## src/rtl/rhythm_pkg.sv

```systemverilog
// Shared types and constants for the rhythm-game note lanes.
// Holds the lane FSM states, key codes and the down-arrow sprite.
package rhythm_pkg;

  typedef enum logic [2:0] {
    S_IDLE,
    S_WAIT,
    S_FALL,
    S_GAP,
    S_DONE
  } lane_state_t;

  localparam logic [7:0] KEY_START = 8'h2C;
  localparam logic [7:0] KEY_RESET = 8'h01;

  // 40x40 down arrow, bit index = row*40 + col.
  // Rows 0..19 are the shaft, rows 20..39 a shrinking head.
  function automatic logic [1599:0] arrow_bits();
    logic [1599:0] b;
    b = '0;
    for (int r = 0; r < 40; r++) begin
      for (int c = 0; c < 40; c++) begin
        if (r < 20) begin
          if (c >= 14 && c < 26)
            b[r*40+c] = 1'b1;
        end else if (c >= r - 20 && c <= 59 - r) begin
          b[r*40+c] = 1'b1;
        end
      end
    end
    return b;
  endfunction

  localparam logic [1599:0] ARROW_DOWN = arrow_bits();

endpackage

```

## src/rtl/key_edge_detect.sv

```systemverilog
// Detects a press of KEY_CODE on either USB keycode input.
// Ports: frame_clk, Reset (async high), keycode, keycode_second -> pressed, press_edge.
module key_edge_detect
  import rhythm_pkg::*;
#(
  parameter logic [7:0] KEY_CODE = 8'h04
) (
  input  logic       frame_clk,
  input  logic       Reset,
  input  logic [7:0] keycode,
  input  logic [7:0] keycode_second,
  output logic       pressed,
  output logic       press_edge
);

  logic r_prev;

  assign pressed = (keycode == KEY_CODE) ||
                   (keycode_second == KEY_CODE);

  always_ff @(posedge frame_clk or posedge Reset) begin
    if (Reset) r_prev <= 1'b0;
    else       r_prev <= pressed;
  end

  // Holding the key keeps r_prev high, so only the first frame counts.
  assign press_edge = pressed & ~r_prev;

endmodule

```

## src/rtl/note_lane.sv

```systemverilog
// One configurable rhythm-game lane: spawns falling arrows, judges presses, keeps score.
// Ports: frame_clk, Reset, keycode(s) in; dropX/Y, visible, arrow, hit, miss, score, done
// (+ perfect when NOTE_LANE_PERFECT_EN is defined) out.
module note_lane
  import rhythm_pkg::*;
#(
  parameter int         LANE_X      = 40,
  parameter logic [7:0] KEY_CODE    = 8'h04,
  parameter int         START_DELAY = 960,
  parameter int         NOTE_GAP    = 60,
  parameter int         NUM_NOTES   = 4,
  parameter int         Y_START     = 100,
  parameter int         Y_MAX       = 400,
  parameter int         HIT_LO      = 340,
  parameter int         SPEED       = 1,
  parameter int         SIZE        = 40
) (
  input  logic          frame_clk,
  input  logic          Reset,
  input  logic [7:0]    keycode,
  input  logic [7:0]    keycode_second,
  output logic [9:0]    dropX,
  output logic [9:0]    dropY,
  output logic          visible,
  output logic [1599:0] arrow,
  output logic          hit,
  output logic          miss,
  output logic [7:0]    score,
  output logic          done
`ifdef NOTE_LANE_PERFECT_EN
  ,
  output logic          perfect
`endif
);

  localparam int Y_CLAMP = Y_MAX - SIZE + SPEED;

  lane_state_t   r_state;
  logic [9:0]    r_y;
  logic          r_vis;
  logic [1599:0] r_arrow;
  logic          r_hit;
  logic          r_miss;
  logic [7:0]    r_score;
  logic          r_done;
  logic [7:0]    r_idx;
  logic [15:0]   r_cnt;

  logic          w_pressed;
  logic          w_edge;
  logic [10:0]   w_bottom;
  logic [10:0]   w_y_inc;
  logic [9:0]    w_y_step;
  logic          w_perf;
  logic [8:0]    w_sum;
  logic [7:0]    w_score_next;
  logic          w_last;

  key_edge_detect #(
    .KEY_CODE(KEY_CODE)
  ) u_key (
    .frame_clk     (frame_clk),
    .Reset         (Reset),
    .keycode       (keycode),
    .keycode_second(keycode_second),
    .pressed       (w_pressed),
    .press_edge    (w_edge)
  );

  assign w_bottom = {1'b0, r_y} + 11'(SIZE);
  assign w_y_inc  = {1'b0, r_y} + 11'(SPEED);
  assign w_y_step = (w_y_inc > 11'(Y_CLAMP)) ?
                    10'(Y_CLAMP) : w_y_inc[9:0];

`ifdef NOTE_LANE_PERFECT_EN
  logic r_perf;
  assign w_perf = (w_bottom >= 11'(Y_MAX - 20)) &&
                  (w_bottom <  11'(Y_MAX - 10));
  assign perfect = r_perf;
`else
  assign w_perf = 1'b0;
`endif

  assign w_sum = {1'b0, r_score} + (w_perf ? 9'd2 : 9'd1);
  assign w_score_next = w_sum[8] ? 8'hFF : w_sum[7:0];
  assign w_last = (r_idx >= 8'(NUM_NOTES - 1));

  always_ff @(posedge frame_clk or posedge Reset) begin
    if (Reset) begin
      r_state <= S_IDLE;
      r_y     <= 10'(Y_START);
      r_vis   <= 1'b0;
      r_arrow <= '0;
      r_hit   <= 1'b0;
      r_miss  <= 1'b0;
      r_score <= '0;
      r_done  <= 1'b0;
      r_idx   <= '0;
      r_cnt   <= '0;
`ifdef NOTE_LANE_PERFECT_EN
      r_perf  <= 1'b0;
`endif
    end else begin
      r_hit  <= 1'b0;
      r_miss <= 1'b0;
`ifdef NOTE_LANE_PERFECT_EN
      r_perf <= 1'b0;
`endif
      unique case (r_state)
        S_IDLE: begin
          r_score <= '0;
          r_idx   <= '0;
          r_cnt   <= '0;
          r_y     <= 10'(Y_START);
          r_vis   <= 1'b0;
          r_arrow <= '0;
          r_done  <= 1'b0;
          if (keycode == KEY_START)
            r_state <= S_WAIT;
        end
        S_WAIT: begin
          if (r_cnt == 16'(START_DELAY - 1)) begin
            r_cnt   <= '0;
            r_state <= S_FALL;
            r_vis   <= 1'b1;
            r_arrow <= ARROW_DOWN;
          end else begin
            r_cnt <= r_cnt + 16'd1;
          end
        end
        S_FALL: begin
          // Miss takes priority over a same-frame press.
          if (w_bottom >= 11'(Y_MAX) ||
              (w_edge && w_pressed &&
               w_bottom >= 11'(HIT_LO))) begin
            if (w_bottom >= 11'(Y_MAX)) begin
              r_miss <= 1'b1;
            end else begin
              r_hit   <= 1'b1;
              r_score <= w_score_next;
`ifdef NOTE_LANE_PERFECT_EN
              r_perf  <= w_perf;
`endif
            end
            r_vis   <= 1'b0;
            r_arrow <= '0;
            r_cnt   <= '0;
            if (w_last) begin
              r_state <= S_DONE;
              r_done  <= 1'b1;
            end else begin
              r_state <= S_GAP;
            end
          end else begin
            r_y <= w_y_step;
          end
        end
        S_GAP: begin
          if (r_cnt == 16'(NOTE_GAP - 1)) begin
            r_cnt   <= '0;
            r_y     <= 10'(Y_START);
            r_idx   <= r_idx + 8'd1;
            r_state <= S_FALL;
            r_vis   <= 1'b1;
            r_arrow <= ARROW_DOWN;
          end else begin
            r_cnt <= r_cnt + 16'd1;
          end
        end
        S_DONE: begin
          r_done <= 1'b1;
          if (keycode == KEY_RESET) begin
            r_state <= S_IDLE;
            r_done  <= 1'b0;
          end
        end
        default: r_state <= S_IDLE;
      endcase
    end
  end

  assign dropX   = 10'(LANE_X);
  assign dropY   = r_y;
  assign visible = r_vis;
  assign arrow   = r_arrow;
  assign hit     = r_hit;
  assign miss    = r_miss;
  assign score   = r_score;
  assign done    = r_done;

endmodule

```

## config.mk

```make
export PLATFORM = asap7
export DESIGN_NAME = note_lane
export DESIGN_NICKNAME = d
export VERILOG_FILES = /design/src/rtl/rhythm_pkg.sv /design/src/rtl/key_edge_detect.sv /design/src/rtl/note_lane.sv
export SDC_FILE = /design/constraint.sdc
export NUM_CORES = 1
export LEC_CHECK = 0
export BUFFER_PORTS_ARGS = -buffer_cell BUFx2_ASAP7_75t_R
export CORE_AREA = 1 1 55.3 55.5
export CORNER = TC
export DETAILED_ROUTE_END_ITERATION = 12
export DIE_AREA = 0 0 56.3 56.5
export PLACE_DENSITY = 0.35
export SLEW_MARGIN = 20
export SYNTH_ARGS = -nofsm -noshare
export SYNTH_HDL_FRONTEND = slang
export SYNTH_HIERARCHICAL = 1
export SYNTH_MINIMUM_KEEP_SIZE = 0
export SYNTH_SLANG_ARGS = --single-unit
```

## constraint.sdc

```tcl
# times in ps, capacitances in fF
create_clock -name frame_clk -period 2530 [get_ports frame_clk]
set_input_delay 506 -clock frame_clk [delete_from_list [all_inputs] [get_ports frame_clk]]
set_output_delay 506 -clock frame_clk [all_outputs]
set_load 2 [all_outputs]
```

==> impl_results.rst, run 1 <==
.. list-table::
   :header-rows: 1

   * - Metric
     - Value
   * - Outcome
     - completed
   * - Post-layout instance area
     - 164 µm²
   * - Part of the Yosys area used for sequential elements
     - 11.3%
   * - Port-buffer cells
     - 698
   * - Gp weighted congestion
     - 0.523
   * - Vert. Die Dim
     - 56.5 µm
   * - DR vias
     - 10,755
   * - Final net count
     - 2,068
   * - Clock transition at the registers of the reported paths
     - 12 ps
   * - Vias in the first global route
     - 10,826
   * - Wire length of the first global-routing pass
     - 5710 µm
   * - Endpoint arrival time on the critical path
     - 638 ps
   * - HPWL after detailed placement
     - 3770 µm
   * - Clock latency reported for the late side of the worst-skew pair
     - 42 ps
   * - Most used cell along the critical path
     - BUFx16f_ASAP7_75t_R
   * - Die footprint
     - 3180 µm²
   * - Power per cell area
     - 368 nW/µm²
   * - Ranking of synthesized cells by area
     - BUFx2_ASAP7_75t_R (72%), DFFASRHQNx1_ASAP7_75t_R (11%), OA211x2_ASAP7_75t_R (1.4%), INVx1_ASAP7_75t_R (1.4%), AO21x1_ASAP7_75t_R (1.3%)
   * - Final min period
     - 1144 ps
   * - Slowest CP cell
     - DFFASRHQNx1_ASAP7_75t_R
   * - Crit path capture type
     - output port
   * - Max-cap violations
     - 0
   * - Setup repair after global routing missed its margin
     - false
   * - Count of state elements after synthesis
     - 49
   * - Initial cell density of the core
     - 5.58%
   * - Actual transition at the worst max-transition pin
     - 194 ps
   * - Buffers from clock root to sink, at most
     - 2
   * - End point of the critical path
     - arrow[96]
   * - Largest fanout of any net on the critical path
     - 106
   * - Dominant cell type by area after synthesis
     - BUFx2_ASAP7_75t_R
   * - Final std cells w/o fill
     - 2,655
   * - Cell area reported after detailed placement
     - 158 µm²
   * - Rel. slew slack
     - 39.4%
   * - Aggregate routed wire length
     - 4280 µm
   * - Most common cell after layout, fill and taps aside
     - TIELOx1_ASAP7_75t_R
   * - Number of diodes
     - 0
   * - Share of post-route cells with drive strength above 1
     - 39.0%
   * - Root buffer cell
     - BUFx16f_ASAP7_75t_R
   * - Die outline width
     - 56.3 µm
   * - Final setup violation count
     - 0
   * - TritonCTS buffer count
     - 5
   * - Type of the worst setup path
     - register to output port
   * - Worst setup path startpoint
     - arrow[1579]$_DFFE_PP0P_
   * - Sum of overflow across all layers after global routing
     - 0
   * - Leakage power of the design
     - 147 nW
   * - Max IR drop VDD
     - 616 µV
   * - Avg WL per Cell
     - 1.61 µm
   * - Dpl cells
     - 2,638
   * - Ys Warns
     - 33
   * - Area fraction of the dominant cell type after synthesis
     - 72.0%
   * - Clock tree from TritonCTS
     - done
   * - FF-to-FF End
     - arrow[1579]$_DFFE_PP0P_
   * - Series of cell instances along the critical path
     - INVx4, BUFx3, BUFx16f, BUFx16f, BUFx3, BUFx16f, BUFx16f, BUFx6f, BUFx24, BUFx24, BUFx2
   * - # rows
     - 201
   * - Initial detailed-routing violation count
     - 105
   * - Pre-CTS worst setup slack
     - 1379 ps
   * - Hold Slack
     - 61.8 ps
   * - Depth of the worst register-to-register path
     - 5
   * - Part of the cycle the worst path needs
     - 45.2%
   * - Maximum frequency from static timing analysis
     - 874 MHz
   * - Global-route usage over all layers
     - 1.37%
   * - Clock Skews
     - 3.39 ps
   * - Detailed-route DRC error count
     - 0
   * - Maximum number of pins on one net before global-route repair
     - 202
   * - Via/cell ratio
     - 4.05
   * - Distinct cell type count after synthesis
     - 37
   * - Pre-antenna DRT Iters
     - 2
   * - Core area
     - 2950 µm²
   * - Number of top-level pins
     - 1,650
   * - Hold path startpoint
     - score[7]$_DFFE_PP0P_
   * - Final-layout setup total negative slack
     - 0 ps
   * - Area Overhead vs Synth
     - -0.417%
   * - Worst Setup Start Kind
     - register
   * - Post-Syn Instances
     - 1,959
   * - HP Class
     - register to register
   * - Delay of the slowest cell on the worst path
     - 64 ps
   * - Setup Buffers After CTS
     - 0
   * - Sinks on Clock Net
     - 49
   * - Post-cts gate resize count
     - 0
   * - R2r startpoint
     - r_state[2]$_DFFE_PP0P_
   * - Hold bufs inserted after CTS
     - 0
   * - Remaining number of nets flagged by the antenna check after routing
     - 0
   * - Hold violation total from the final report
     - 0
   * - Worst EP required
     - 2024 ps
   * - Worst Setup Slack, final
     - 1386 ps
   * - Avg Synthesized Cell Area
     - 0.0838 µm²
   * - Highest-count cells in the layout ignoring fill and taps
     - TIELOx1_ASAP7_75t_R (949), BUFx2_ASAP7_75t_R (698), INVx1_ASAP7_75t_R (51), TIEHIx1_ASAP7_75t_R (51), DFFASRHQNx1_ASAP7_75t_R (49)
   * - Number of H-tree levels
     - 2
   * - Setup slack on the worst flop-to-flop path
     - 2058 ps
   * - Synthesized area
     - 164 µm²
   * - Final number of max-transition violations
     - 0
## per-layer routing
metal | up-vias | global-route usage, % | wire length, µm
M4 | 868 | 1.72 | 1130
M5 | 0 | 0.948 | 575
M6 | 0 | 0 | 0
M2 | 4498 | 1.79 | 978
M7 | - | 0 | 0
M1 | 3638 | - | -
M3 | 1751 | 2.42 | 1600
## worst max-delay path, delay by kind of cell, from the launching register on
family	cells	cell delay, ps
buffers and inverters	11	418
DFF	1	64
## registers in the layout (all words and copies together), names as in the netlist
| name | count |
|---|---|
| miss | 1 |
| dropY | 9 |
| r_cnt | 16 |
| arrow | 1 |
| done | 1 |
| r_state | 3 |
| r_idx | 8 |
| score | 8 |
| hit | 1 |
| u_key/r_prev | 1 |
## how the worst min path moves through the flow
stage / cells past startpoint / to
2_1_floorplan: 1 / r_idx[6]$_DFFE_PP0P_
3_3_place_gp: 1 / score[7]$_DFFE_PP0P_
3_5_place_dp: 1 / r_idx[6]$_DFFE_PP0P_
4_1_cts: 1 / score[7]$_DFFE_PP0P_
5_1_grt: 1 / r_idx[6]$_DFFE_PP0P_
6_report: 1 / score[7]$_DFFE_PP0P_
## report_power, final
| part | switching, W | total (W) | internal (W) |
|---|---|---|---|
| registers | 0.000000000810 | 0.0000138 | 0.0000138 |
| clock network | 0.00000989 | 0.0000240 | 0.0000142 |
| logic | 0.0000215 | 0.0000223 | 0.000000666 |
| total | 0.0000314 | 0.0000602 | 0.0000286 |
## area by class of cell
class | instances | area (µm²)
flip-flops and latches | 49 | 18.6
clock buffers | 5 | 1.60
inverters | 57 | 2.65
multi-input cells | 223 | 24.0
tie cells | 1000 | 43.7
clock inverters | 2 | 0.190
well taps | 605 | 17.6
repair buffers | 714 | 55.1
fillers | 10580 | 2780
## synthesized netlist by cell type
master and number:
INVx1_ASAP7_75t_R 53, OR3x1_ASAP7_75t_R 21, OR4x1_ASAP7_75t_R 12, AND4x1_ASAP7_75t_R 14, NAND2x1_ASAP7_75t_R 13, AND3x1_ASAP7_75t_R 23
AO21x1_ASAP7_75t_R 24, AND2x2_ASAP7_75t_R 12, OA21x2_ASAP7_75t_R 11, OR5x1_ASAP7_75t_R 8, AND3x2_ASAP7_75t_R 1, OA211x2_ASAP7_75t_R 20
INVx3_ASAP7_75t_R 1, OR3x2_ASAP7_75t_R 1, AND5x1_ASAP7_75t_R 2, BUFx2_ASAP7_75t_R 1621, OR2x2_ASAP7_75t_R 10, AOI21x1_ASAP7_75t_R 7
TIEHIx1_ASAP7_75t_R 2, TIELOx1_ASAP7_75t_R 1, DFFASRHQNx1_ASAP7_75t_R 49, BUFx6f_ASAP7_75t_R 3, AO211x2_ASAP7_75t_R 3, AO221x1_ASAP7_75t_R 1
AO32x1_ASAP7_75t_R 1, OA31x2_ASAP7_75t_R 3, OR4x2_ASAP7_75t_R 3, NAND3x1_ASAP7_75t_R 2, NOR3x1_ASAP7_75t_R 4, OAI22x1_ASAP7_75t_R 2
BUFx3_ASAP7_75t_R 3, INVx4_ASAP7_75t_R 1, NOR2x1_ASAP7_75t_R 9, OA22x2_ASAP7_75t_R 1, OAI21x1_ASAP7_75t_R 8, INVx2_ASAP7_75t_R 2
AO31x2_ASAP7_75t_R 7
## stage by stage
stage / utilization [%] / total power (W)
after floorplan: - / 0.0000583
after global placement: 5.37 / 0.0000343
after detailed placement: 5.38 / 0.0000343
after CTS: 5.44 / 0.0000587
after global routing: 5.55 / 0.0000631
final: 5.55 / 0.0000602
## logic make-up (layout without fill, tap and decap cells)
group           count (synthesis)  count (layout)  synth area share, %
compound gates                 88              88                 6.70
other cells                     3            1000               0.0799
simple gates                  135             135                 7.94
buf+inv                      1684             778                 74.0
flops                          49              49                 11.3
Note: power is estimated with default switching activity, not from simulation.
==> run 2, diff against run 1 <==
==> constraint.sdc (replaced) <==
# times in ps, capacitances in fF
create_clock -name frame_clk -period 1130 [get_ports frame_clk]
set_input_delay 226 -clock frame_clk [delete_from_list [all_inputs] [get_ports frame_clk]]
set_output_delay 226 -clock frame_clk [all_outputs]
set_load 2 [all_outputs]
==> impl_results.rst, run 2 (synthesis results as in run 1) <==
.. list-table::
   :header-rows: 1

   * - Metric
     - Value
   * - Clock tree from TritonCTS
     - done
   * - Endpoint arrival time on the critical path
     - 802 ps
   * - Clock Skews
     - 3.17 ps
   * - Setup Buffers After CTS
     - 0
   * - Crit path capture type
     - output port
   * - Vias in the first global route
     - 10,912
   * - Multi-input gate area
     - 24.0 µm²
   * - TritonCTS buffer count
     - 5
   * - Share of post-route cells with drive strength above 1
     - 38.8%
   * - Count of cells along the worst hold path
     - 1
   * - Final setup violation count
     - 0
   * - Final net count
     - 2,060
   * - Leakage power of the design
     - 141 nW
   * - Outcome
     - completed
   * - Final min period
     - 1028 ps
   * - Setup repair after global routing missed its margin
     - false
   * - Initial detailed-routing violation count
     - 94
   * - Die outline width
     - 56.3 µm
   * - Wire length of the first global-routing pass
     - 5580 µm
   * - Detailed-route DRC error count
     - 0
   * - Clock latency reported for the late side of the worst-skew pair
     - 42 ps
   * - Max-cap violations
     - 0
   * - Hold violation total from the final report
     - 0
   * - Buffers from clock root to sink, at most
     - 2
   * - Worst EP required
     - 904 ps
   * - Rel. slew slack
     - 38.0%
   * - Root buffer cell
     - BUFx16f_ASAP7_75t_R
   * - Core area
     - 2950 µm²
   * - Aggregate routed wire length
     - 4170 µm
   * - Most common cell after layout, fill and taps aside
     - TIELOx1_ASAP7_75t_R
   * - Number of H-tree levels
     - 2
   * - # rows
     - 201
   * - Initial cell density of the core
     - 5.58%
   * - Number of top-level pins
     - 1,650
   * - HPWL after detailed placement
     - 3670 µm
   * - Pre-antenna DRT Iters
     - 3
   * - Vert. Die Dim
     - 56.5 µm
   * - Power per cell area
     - 831 nW/µm²
   * - Depth of the worst register-to-register path
     - 5
   * - Part of the cycle the worst path needs
     - 91.0%
   * - Maximum frequency from static timing analysis
     - 973 MHz
   * - Clock transition at the registers of the reported paths
     - 13 ps
   * - Maximum number of pins on one net before global-route repair
     - 243
   * - Number of flip-flops in the largest register
     - 16
   * - Post-cts gate resize count
     - 0
   * - Post-layout total power
     - 0.000134 W
   * - Remaining number of nets flagged by the antenna check after routing
     - 0
   * - Gp weighted congestion
     - 0.529
   * - DR vias
     - 10,699
   * - Post-layout instance area
     - 162 µm²
   * - Final-layout setup total negative slack
     - 0 ps
   * - Sinks on Clock Net
     - 49
   * - Global-route usage over all layers
     - 1.32%
   * - Die footprint
     - 3180 µm²
   * - Cell area reported after detailed placement
     - 158 µm²
   * - Worst Setup Start Kind
     - register
   * - Register containing the most flip-flops in the final layout
     - r_cnt
   * - HP Class
     - register to register
   * - Fillers
     - 10,541
   * - Sum of overflow across all layers after global routing
     - 0
   * - Largest fanout of any net on the critical path
     - 137
   * - Highest-count cells in the layout ignoring fill and taps
     - TIELOx1_ASAP7_75t_R (949), BUFx2_ASAP7_75t_R (699), INVx1_ASAP7_75t_R (51), TIEHIx1_ASAP7_75t_R (51), DFFASRHQNx1_ASAP7_75t_R (49)
   * - Max IR drop VDD
     - 670 µV
   * - Area of all sequential standard cells
     - 18.6 µm²
   * - Type of the worst setup path
     - register to output port
   * - Via/cell ratio
     - 4.04
   * - Hold Slack
     - 61.7 ps
   * - Final number of max-transition violations
     - 0
   * - Actual transition at the worst max-transition pin
     - 199 ps
   * - Hold bufs inserted after CTS
     - 0
   * - Area Overhead vs Synth
     - -1.60%
   * - Port-buffer cells
     - 698
   * - Number of diodes
     - 0
   * - Avg WL per Cell
     - 1.58 µm
[run 2: final cells by class]
class | count | share of cell area (%)
Sequential cell | 49 | 11.5
Timing Repair Buffer | 706 | 32.8
Tap cell | 605 | 10.9
Clock buffer | 6 | 1.04
Clock inverter | 2 | 0.108
Multi-Input combinational cell | 223 | 14.9
Inverter | 57 | 1.71
Tie cell | 1000 | 27.1
[run 2: layer usage]
metal / GRT usage, % / wire [µm] / vias to the layer above
M7: 0 / 0 / -
M6: 0 / 0 / 0
M5: 0.958 / 582 / 0
M4: 1.65 / 1100 / 865
M3: 2.39 / 1580 / 1742
M2: 1.63 / 912 / 4469
M1: - / - / 3623
[run 2: power by group]
group / total, W / switching, W / internal [W]
registers: 0.0000308 / 0.00000000177 / 0.0000308
clock network: 0.0000542 / 0.0000219 / 0.0000324
logic: 0.0000492 / 0.0000481 / 0.00000101
[run 2: final timing paths]
check,start,end,slack (ps)
setup / recovery,arrow[1579]$_DFFE_PP0P_,arrow[1340],102
hold / removal,score[7]$_DFFE_PP0P_,score[7]$_DFFE_PP0P_,62
setup reg to reg,r_state[2]$_DFFE_PP0P_,arrow[1579]$_DFFE_PP0P_,662
hold reg to reg,score[7]$_DFFE_PP0P_,score[7]$_DFFE_PP0P_,62
max in group asynchronous,Reset,dropY[5]$_DFFE_PP1P_,814
min in group asynchronous,Reset,u_key/r_prev$_DFF_PP0_,186
[run 2: worst max-delay path: stages (launching register included)]
cell                     delay (ps)
DFFASRHQNx1_ASAP7_75t_R          84
INVx11_ASAP7_75t_R               26
BUFx10_ASAP7_75t_R               53
BUFx6f_ASAP7_75t_R               60
BUFx24_ASAP7_75t_R               44
BUFx10_ASAP7_75t_R               46
BUFx24_ASAP7_75t_R               29
BUFx24_ASAP7_75t_R               64
BUFx6f_ASAP7_75t_R               54
BUFx2_ASAP7_75t_R                56
[run 2: per-stage QoR]
stage	setup slack, ps	utilization (%)	cells
global route	107	5.49	2648
finish	102	5.49	2648
detailed placement	258	5.38	2637
CTS	211	5.44	2645
floorplan	249	-	2956
global placement	280	5.38	2637
==> run 3, diff against run 2 <==
--- a/config.mk
+++ b/config.mk
@@ -10,7 +10,7 @@
 export CORNER = TC
 export DETAILED_ROUTE_END_ITERATION = 12
 export DIE_AREA = 0 0 56.3 56.5
-export PLACE_DENSITY = 0.35
+export PLACE_DENSITY = 0.32
 export SLEW_MARGIN = 20
 export SYNTH_ARGS = -nofsm -noshare
 export SYNTH_HDL_FRONTEND = slang
==> impl_results.rst, run 3 (synthesis results as in run 1) <==
.. list-table::
   :header-rows: 1

   * - Metric
     - Value
   * - Top layer in use
     - M5
   * - Setup slack on the worst flop-to-flop path
     - 649 ps
   * - Count of cells along the worst hold path
     - 1
   * - Clock tree from TritonCTS
     - done
   * - TritonCTS buffer count
     - 5
   * - Initial cell density of the core
     - 5.58%
   * - HPWL after detailed placement
     - 3780 µm
   * - Wire length of the first global-routing pass
     - 5790 µm
   * - M4 routed WL
     - 1100 µm
   * - Via/cell ratio
     - 4.06
   * - HP Class
     - register to register
   * - DR vias
     - 10,750
   * - Endpoint arrival time on the critical path
     - 575 ps
   * - # rows
     - 201
   * - Slowest CP cell
     - DFFASRHQNx1_ASAP7_75t_R
   * - Maximum frequency from static timing analysis
     - 1250 MHz
   * - Worst Setup Start Kind
     - register
   * - M2 Wirelength
     - 1000 µm
   * - Crit path capture type
     - output port
   * - Setup Buffers After CTS
     - 0
   * - Depth of the worst register-to-register path
     - 5
   * - Largest fanout of any net on the critical path
     - 135
   * - Most used cell along the critical path
     - BUFx24_ASAP7_75t_R
   * - Pre-antenna DRT Iters
     - 3
   * - Cell area reported after detailed placement
     - 159 µm²
   * - Power per cell area
     - 841 nW/µm²
   * - Post-cts gate resize count
     - 0
   * - Final setup violation count
     - 0
   * - Sum of overflow across all layers after global routing
     - 0
   * - Hold bufs inserted after CTS
     - 0
   * - Global-route usage over all layers
     - 1.39%
   * - Register containing the most flip-flops in the final layout
     - r_cnt
   * - Clock transition at the registers of the reported paths
     - 12 ps
   * - Area Overhead vs Synth
     - -1.40%
   * - Aggregate routed wire length
     - 4340 µm
   * - Area of all sequential standard cells
     - 18.6 µm²
   * - Number of flip-flops in the largest register
     - 16
   * - Type of the worst setup path
     - register to output port
   * - Sinks on Clock Net
     - 49
   * - Die footprint
     - 3180 µm²
   * - Detailed-route DRC error count
     - 0
   * - Series of cell instances along the critical path
     - INVx11, BUFx6f, BUFx24, BUFx10, BUFx24, BUFx2
   * - Vert. Die Dim
     - 56.5 µm
   * - Root buffer cell
     - BUFx16f_ASAP7_75t_R
   * - Hold path startpoint
     - r_idx[6]$_DFFE_PP0P_
   * - Vias in the first global route
     - 10,937
   * - Number of H-tree levels
     - 2
   * - Core area
     - 2950 µm²
   * - Number of top-level pins
     - 1,650
   * - Crit-path leading delay family
     - buffers and inverters
   * - Buffers from clock root to sink, at most
     - 2
   * - Port-buffer cells
     - 698
   * - Leakage power of the design
     - 142 nW
   * - FF-to-FF End
     - arrow[1579]$_DFFE_PP0P_
   * - Number of diodes
     - 0
   * - Multi-input gate area
     - 24.0 µm²
   * - Rel. slew slack
     - 37.4%
   * - Fillers
     - 10,622
   * - Avg WL per Cell
     - 1.64 µm
   * - Most common cell after layout, fill and taps aside
     - TIELOx1_ASAP7_75t_R
   * - Remaining number of nets flagged by the antenna check after routing
     - 0
   * - Share of post-route cells with drive strength above 1
     - 38.8%
   * - Delay of the slowest cell on the worst path
     - 84 ps
   * - Max IR drop VDD
     - 768 µV
   * - Die outline width
     - 56.3 µm
   * - Clock latency reported for the late side of the worst-skew pair
     - 42 ps
   * - Post-layout instance area
     - 162 µm²
   * - Outcome
     - completed
   * - Actual transition at the worst max-transition pin
     - 200 ps
   * - Initial detailed-routing violation count
     - 121
   * - Final net count
     - 2,060
   * - Max-cap violations
     - 0
   * - Clock Skews
     - 3.17 ps
   * - Hold violation total from the final report
     - 0
   * - Endpoint of the worst hold-timing path
     - r_idx[6]$_DFFE_PP0P_
   * - Final min period
     - 801 ps
   * - Maximum number of pins on one net before global-route repair
     - 236
   * - Wire length on M3
     - 1680 µm
   * - Part of the cycle the worst path needs
     - 70.8%
   * - Critical path buffer and inverter count
     - 6
   * - Final-layout setup total negative slack
     - 0 ps
   * - Worst EP required
     - 904 ps
   * - Setup repair after global routing missed its margin
     - false
   * - R2r startpoint
     - r_state[2]$_DFFE_PP0P_
   * - Final number of max-transition violations
     - 0
   * - Gp weighted congestion
     - 0.524
   * - Highest-count cells in the layout ignoring fill and taps
     - TIELOx1_ASAP7_75t_R (949), BUFx2_ASAP7_75t_R (698), INVx1_ASAP7_75t_R (51), TIEHIx1_ASAP7_75t_R (51), DFFASRHQNx1_ASAP7_75t_R (49)
## run 3: report_power, final
group / switching (W) / internal (W) / total (W) / leakage, nW
Clock: 0.0000217 / 0.0000343 / 0.0000561 / 2.98
Sequential: 0.00000000182 / 0.0000308 / 0.0000308 / 7.49
Combinational: 0.0000481 / 0.00000101 / 0.0000493 / 132
Total: 0.0000699 / 0.0000662 / 0.000136 / 142
## run 3: per-layer routing
layer	global-route usage, %	vias up
M1	-	3623
M2	1.86	4527
M3	2.57	1741
M4	1.62	859
M5	0.882	0
M6	0	0
M7	0	-
## run 3: stage by stage
| step | worst slack, ps | hold WS, ps | instances | power [W] | util (%) |
|---|---|---|---|---|---|
| final | 329 | 62.4 | 2648 | 0.000136 | 5.50 |
| after global routing | 294 | 65.5 | 2648 | 0.000143 | 5.50 |
| after CTS | 361 | 62.9 | 2646 | 0.000134 | 5.47 |
| after detailed placement | 410 | 62.1 | 2638 | 0.0000768 | 5.40 |
| after global placement | 411 | 62.9 | 2636 | 0.0000767 | 5.37 |
| after floorplan | 249 | 58.6 | 2956 | 0.000130 | - |
## run 3: worst max path at each step
stage	endpoint	cells after the start	start
after global placement	arrow[736]	4	arrow[1579]$_DFFE_PP0P_
after floorplan	arrow[1005]	2	arrow[1579]$_DFFE_PP0P_
final	arrow[96]	6	arrow[1579]$_DFFE_PP0P_
after global routing	arrow[936]	6	arrow[1579]$_DFFE_PP0P_
after CTS	arrow[936]	5	arrow[1579]$_DFFE_PP0P_
after detailed placement	arrow[936]	5	arrow[1579]$_DFFE_PP0P_
## run 3: area by class of cell
type / instances / share of cell area (%)
timing repair buffer: 706 / 32.9
tap: 605 / 10.9
sequential: 49 / 11.5
inverter: 57 / 1.70
clock buffer: 6 / 1.10
tie: 1000 / 27.0
multi-input combinational: 223 / 14.8
clock inverter: 2 / 0.0991
